### config.mk
export PLATFORM = ihp-sg13g2
export DESIGN_NAME = param_table_lookup
export DESIGN_NICKNAME = d
export VERILOG_FILES = /design/src/rtl/param_table_pkg.sv /design/src/rtl/param_table_store.sv /design/src/rtl/param_table_lookup.sv
export SDC_FILE = /design/constraint.sdc
export NUM_CORES = 1
export LEC_CHECK = 0
export CAP_MARGIN = 20
export CORE_ASPECT_RATIO = 0.5
export CORE_UTILIZATION = 43
export CTS_CLUSTER_SIZE = 4
export DETAILED_ROUTE_END_ITERATION = 16
export DONT_BUFFER_PORTS = 1
export GPL_TIMING_DRIVEN = 0
export PLACE_DENSITY = 0.7
export SYNTH_ARGS = -nofsm -noshare
export SYNTH_HDL_FRONTEND = slang
export SYNTH_SLANG_ARGS = --single-unit
### constraint.sdc
create_clock -name i_clk -period 1.05 [get_ports i_clk]
set_input_delay 0.105 -clock i_clk [delete_from_list [all_inputs] [get_ports i_clk]]
set_output_delay 0.105 -clock i_clk [all_outputs]
set_load 0.02 [all_outputs]
### src/rtl/param_table_pkg.sv
// Shared types and helpers for the parameter table reverse lookup (param_table_lookup).
// Table depth, miss index, scan FSM states and the default table builder.
package param_table_pkg;

  localparam int NUM_ENTRIES = 3;
  localparam logic [1:0] MISS_IDX = 2'd3;
  localparam logic [1:0] LAST_IDX = 2'd2;

  typedef int tbl_t [NUM_ENTRIES];

  typedef enum logic [1:0] {
    IDLE,
    SCAN,
    DONE
  } lookup_state_t;

  function automatic tbl_t build_default_tbl(input int base, input int scale, input int derived);
    tbl_t t;
    t[0] = base;
    t[1] = scale;
    t[2] = derived;
    return t;
  endfunction

endpackage

### src/rtl/param_table_store.sv
// Holds the three table entries behind one combinational read port; constant by default,
// writable registers (reset to the parameter defaults) when PARAM_LOOKUP_WR_EN is defined.
module param_table_store
  import param_table_pkg::*;
#(
  parameter int BASE_OFFSET   = 7,
  parameter int SCALE_FACTOR  = 3,
  parameter int DERIVED_VALUE = (BASE_OFFSET + 10) * SCALE_FACTOR
) (
  input  logic        [1:0]  i_rd_idx,
  output logic signed [31:0] o_rd_data
`ifdef PARAM_LOOKUP_WR_EN
  ,
  input  logic               i_clk,
  input  logic               i_rst,
  input  logic               i_wr_en,
  input  logic        [1:0]  i_wr_idx,
  input  logic        [31:0] i_wr_data
`endif
);

  tbl_t default_tbl;
  tbl_t tbl;

  always_comb begin
    default_tbl = build_default_tbl(BASE_OFFSET, SCALE_FACTOR, DERIVED_VALUE);
  end

`ifdef PARAM_LOOKUP_WR_EN
  tbl_t tbl_q;
  tbl_t tbl_d;

  // Index 3 has no storage behind it, so such writes are dropped.
  always_comb begin
    tbl_d = tbl_q;
    if (i_wr_en && (i_wr_idx != MISS_IDX)) begin
      tbl_d[i_wr_idx] = $signed(i_wr_data);
    end
  end

  always_ff @(posedge i_clk) begin
    if (i_rst) begin
      tbl_q <= default_tbl;
    end else begin
      tbl_q <= tbl_d;
    end
  end

  always_comb begin
    tbl = tbl_q;
  end
`else
  always_comb begin
    tbl = default_tbl;
  end
`endif

  always_comb begin
    o_rd_data = '0;
    if (i_rd_idx != MISS_IDX) begin
      o_rd_data = tbl[i_rd_idx];
    end
  end

endmodule

### src/rtl/param_table_lookup.sv
// Value -> table index search, one entry per cycle; hit at k answers k+1 edges after accept, miss after 3.
// Result held with o_valid until i_ready; no new request taken until then. Write port under PARAM_LOOKUP_WR_EN.
module param_table_lookup
  import param_table_pkg::*;
#(
  parameter int BASE_OFFSET   = 7,
  parameter int SCALE_FACTOR  = 3,
  parameter int DERIVED_VALUE = (BASE_OFFSET + 10) * SCALE_FACTOR
) (
  input  logic               i_clk,
  input  logic               i_rst,
  input  logic               i_valid,
  output logic               o_ready,
  input  logic signed [31:0] i_value,
  output logic               o_valid,
  input  logic               i_ready,
  output logic        [1:0]  o_index,
  output logic               o_hit
`ifdef PARAM_LOOKUP_WR_EN
  ,
  input  logic               i_wr_en,
  input  logic        [1:0]  i_wr_idx,
  input  logic        [31:0] i_wr_data
`endif
);

  lookup_state_t      state_q, state_d;
  logic signed [31:0] value_q, value_d;
  logic        [1:0]  idx_q, idx_d;
  logic               o_ready_q, o_ready_d;
  logic               o_valid_q, o_valid_d;
  logic        [1:0]  o_index_q, o_index_d;
  logic               o_hit_q, o_hit_d;
  logic signed [31:0] rd_data;

  param_table_store #(
    .BASE_OFFSET  (BASE_OFFSET),
    .SCALE_FACTOR (SCALE_FACTOR),
    .DERIVED_VALUE(DERIVED_VALUE)
  ) u_store (
    .i_rd_idx (idx_q),
    .o_rd_data(rd_data)
`ifdef PARAM_LOOKUP_WR_EN
    ,
    .i_clk    (i_clk),
    .i_rst    (i_rst),
    .i_wr_en  (i_wr_en),
    .i_wr_idx (i_wr_idx),
    .i_wr_data(i_wr_data)
`endif
  );

  always_comb begin
    state_d   = state_q;
    value_d   = value_q;
    idx_d     = idx_q;
    o_ready_d = o_ready_q;
    o_valid_d = o_valid_q;
    o_index_d = o_index_q;
    o_hit_d   = o_hit_q;
    unique case (state_q)
      IDLE: begin
        if (i_valid && o_ready_q) begin
          value_d   = i_value;
          idx_d     = 2'd0;
          o_ready_d = 1'b0;
          state_d   = SCAN;
        end
      end
      SCAN: begin
        // Scanning upward means the lowest matching index wins on duplicates.
        if (rd_data == value_q) begin
          o_index_d = idx_q;
          o_hit_d   = 1'b1;
          o_valid_d = 1'b1;
          state_d   = DONE;
        end else if (idx_q == LAST_IDX) begin
          o_index_d = MISS_IDX;
          o_hit_d   = 1'b0;
          o_valid_d = 1'b1;
          state_d   = DONE;
        end else begin
          idx_d = idx_q + 2'd1;
        end
      end
      DONE: begin
        if (i_ready) begin
          o_valid_d = 1'b0;
          o_ready_d = 1'b1;
          state_d   = IDLE;
        end
      end
      default: begin
        o_valid_d = 1'b0;
        o_ready_d = 1'b1;
        state_d   = IDLE;
      end
    endcase
  end

  always_ff @(posedge i_clk) begin
    if (i_rst) begin
      state_q   <= IDLE;
      value_q   <= '0;
      idx_q     <= 2'd0;
      o_ready_q <= 1'b1;
      o_valid_q <= 1'b0;
      o_index_q <= 2'd0;
      o_hit_q   <= 1'b0;
    end else begin
      state_q   <= state_d;
      value_q   <= value_d;
      idx_q     <= idx_d;
      o_ready_q <= o_ready_d;
      o_valid_q <= o_valid_d;
      o_index_q <= o_index_d;
      o_hit_q   <= o_hit_d;
    end
  end

  assign o_ready = o_ready_q;
  assign o_valid = o_valid_q;
  assign o_index = o_index_q;
  assign o_hit   = o_hit_q;

endmodule
==> qor.csv <==
metric,value,unit
status,finished with violations,
violations,negative setup slack,
gp_congestion,0.4750,
fmax,847.7,MHz
nWellTaps,0,
synth-main-ff-cell,dfrbpq_1,
fillers,399,
start_kind,flop,
ys_top_cells_by_count,"nand2_1, dfrbpq_1, a21oi_1",
core_area,7693,sq um
end_kind,flop,
yosysWarnings,1,
ys_ff_latch,41,
fin_skew,0.003990,ns
n_antenna_cell,0,
critPathArrivalTime,1.28,ns
hold_violations,0,
p_leak,208.8,nW
syn_area_per_cell,16.26,sq um
drt_iter0_markers,90,
cts_root_buf,buf_4,
die_w,162.8,um
synthMuxAreaShare,0.5682,%
io_buffers,0,
hpwl,5138,um
drv_fanout,0,
path_cells,nor4_2 > nand4_1 > nor2_2 > and3_2 > mux2_2 > a21oi_2,
period_minus_slack,1.180,ns
start_util,45.66,%
p_total,0.003352,W
maxSlewViolCount,0,
setup_ws,-0.1297,ns
cts.sink_count,41,
timing.final.crit_share,112.4,%
required,1.15,ns
synth.cell_area,3513,sq um
dp_cells,266,
path_max_fanout,3,
yosys.area_share.simple,24.64,%
clk_pin_slew,0.05,ns
grt_max_degree,9,
rsz0062_at_grt,yes,
syn_inst,216,
first_pass_iters,4,
vdd_drop_max,5071,uV
clk_latency,0.23,ns
die_area,16100,sq um
yosys-top-cells-area,"dfrbpq_1, nand2_1, a21oi_1",
die_y,98.91,um
yosys.area.top_type,dfrbpq_1,
wl,7007,um
top_level_ports,41,
grt_pass1_wl,11060,um
flow.area_growth_from_synthesis,36.62,%
htreeDepth,3,
fin_nets,358,
slowest_delay,0.21,ns
num_vias,1725,
antenna_found_initial,0,
max_slew_margin,91.74,%
ant_nets,0,
drive_gt1_share,13.76,%
place_ws,-0.2538,ns
fin_cells,327,
cts_buffer_depth,2,
min_path_type,input port to flop,
finalSetupTns,-0.9324,ns
p_per_area,698.4,nW/um^2
tightest_slew,0.2071,ns
route.detailed.drc,0,
ys_types,22,
drv_cap,0,
cts_tree,built,
via_per_inst,5.275,
numCtsBuffers,9,
seq_area_frac_synth,57.18,%
critPathSlowestCell,nand4_1,
synth-compound-area-share,13.84,%
synth_xor_area_share,0,%
crit_type,flop to flop,
grt.total_usage,6.266,%
row_count,16,
wire_per_inst,21.43,um
overflow,0,
yosysMostFrequentCell,nand2_1,
setup_viol,8,
synth_top_area_share,57.18,%
grt_pass1_vias,1849,
synth_comb_area_leader,simple AND/OR/NAND/NOR gates,
## stage by stage
step	utilization (%)	instance area, sq um	hold slack (ns)
4_1_cts	61.11	4701	0.03678
3_3_place_gp	49.46	3805	0.2134
2_1_floorplan	-	3805	0.2108
3_5_place_dp	50.40	3877	0.2172
6_report	62.38	4799	0.05351
5_1_grt	62.38	4799	0.03130
## state kept, by name, summed over array words and instances (netlist names)
name / cells
o_ready: 1
value_q: 32
idx_q: 2
o_valid: 1
state_q: 2
o_hit: 1
o_index: 2
## repair_timing
item,in CTS,in global routing
gates cloned,0,0
hold buffers,32,0
setup endpoints to repair,38,34
pin swaps,12,2
endpoints found under the hold margin,32,0
setup buffers,10,4
resized for setup,18,13
## cells in the final DEF, fill, tap and decap left out
cell type      instances
nand2_1               70
and3_2                 1
dlygate4sd3_1         32
dfrbpq_1              34
dfrbpq_2               7
nor3_1                 4
a22oi_1                2
nor4_2                 6
nor2_1                 4
and2_1                 1
nor2b_2                1
o21ai_1               11
a221oi_1               2
buf_8                  3
buf_2                  5
nand4_1                3
nor3_2                 1
nor2_2                 2
inv_1                 14
buf_1                 25
nand2_2                2
nor2b_1                1
a21oi_2                4
nand3_1                4
buf_4                 11
and2_2                 1
mux2_2                 1
nand2b_1               1
tiehi                 41
a21oi_1               33
## critical path, delay by kind of cell, from the launching register on
kind            cells  cell delay (ns)
simple gates        4             0.62
flops               1             0.19
mux                 1             0.19
compound gates      1             0.06
## routing by layer
| layer | wire length (um) | vias up | GRT usage [%] | part of all wire (%) |
|---|---|---|---|---|
| Metal1 | - | 940 | - | - |
| Metal5 | 0 | - | 0 | 0 |
| Metal3 | 3042 | 35 | 9.954 | 43 |
| Metal2 | 3768 | 750 | 15.91 | 54 |
| Metal4 | 195 | 0 | 0 | 2.8 |
## logic make-up after synthesis
| group | after synthesis |
|---|---|
| compound gates | 52 |
| other cells | 1 |
| mux | 1 |
| simple gates | 102 |
| buf+inv | 19 |
| flops | 41 |
## power breakdown
| part | switching (W) | total (W) | internal (W) |
|---|---|---|---|
| clock | 0.000368 | 0.000703 | 0.000335 |
| sequential | 0.0000419 | 0.00227 | 0.00223 |
| combinational | 0.000190 | 0.000382 | 0.000192 |
| total | 0.000599 | 0.00335 | 0.00275 |
## final timing paths
check / from / end / slack (ns) / cells past startpoint
worst max-delay path: value_q[11] / idx_q[1] / -0.13 / 6
worst min-delay path: i_ready / state_q[1] / 0.05 / 3
worst max register to register: value_q[11] / idx_q[1] / -0.13 / 6
worst min register to register: value_q[10] / value_q[10] / 0.30 / 2
## area by class of cell
cell class                 instances  area (sq um)  area share (%)
buffer                            11         114.3           2.382
timing repair buffer              56         734.8           15.31
multi-input combinational        155          1424           29.68
sequential                        41          2021           42.12
inverter                           7         38.10          0.7940
clock inverter                     7         38.10          0.7940
tie                               41         297.6           6.200
clock buffer                       9         130.6           2.722
(Power assumes the default switching activity.)
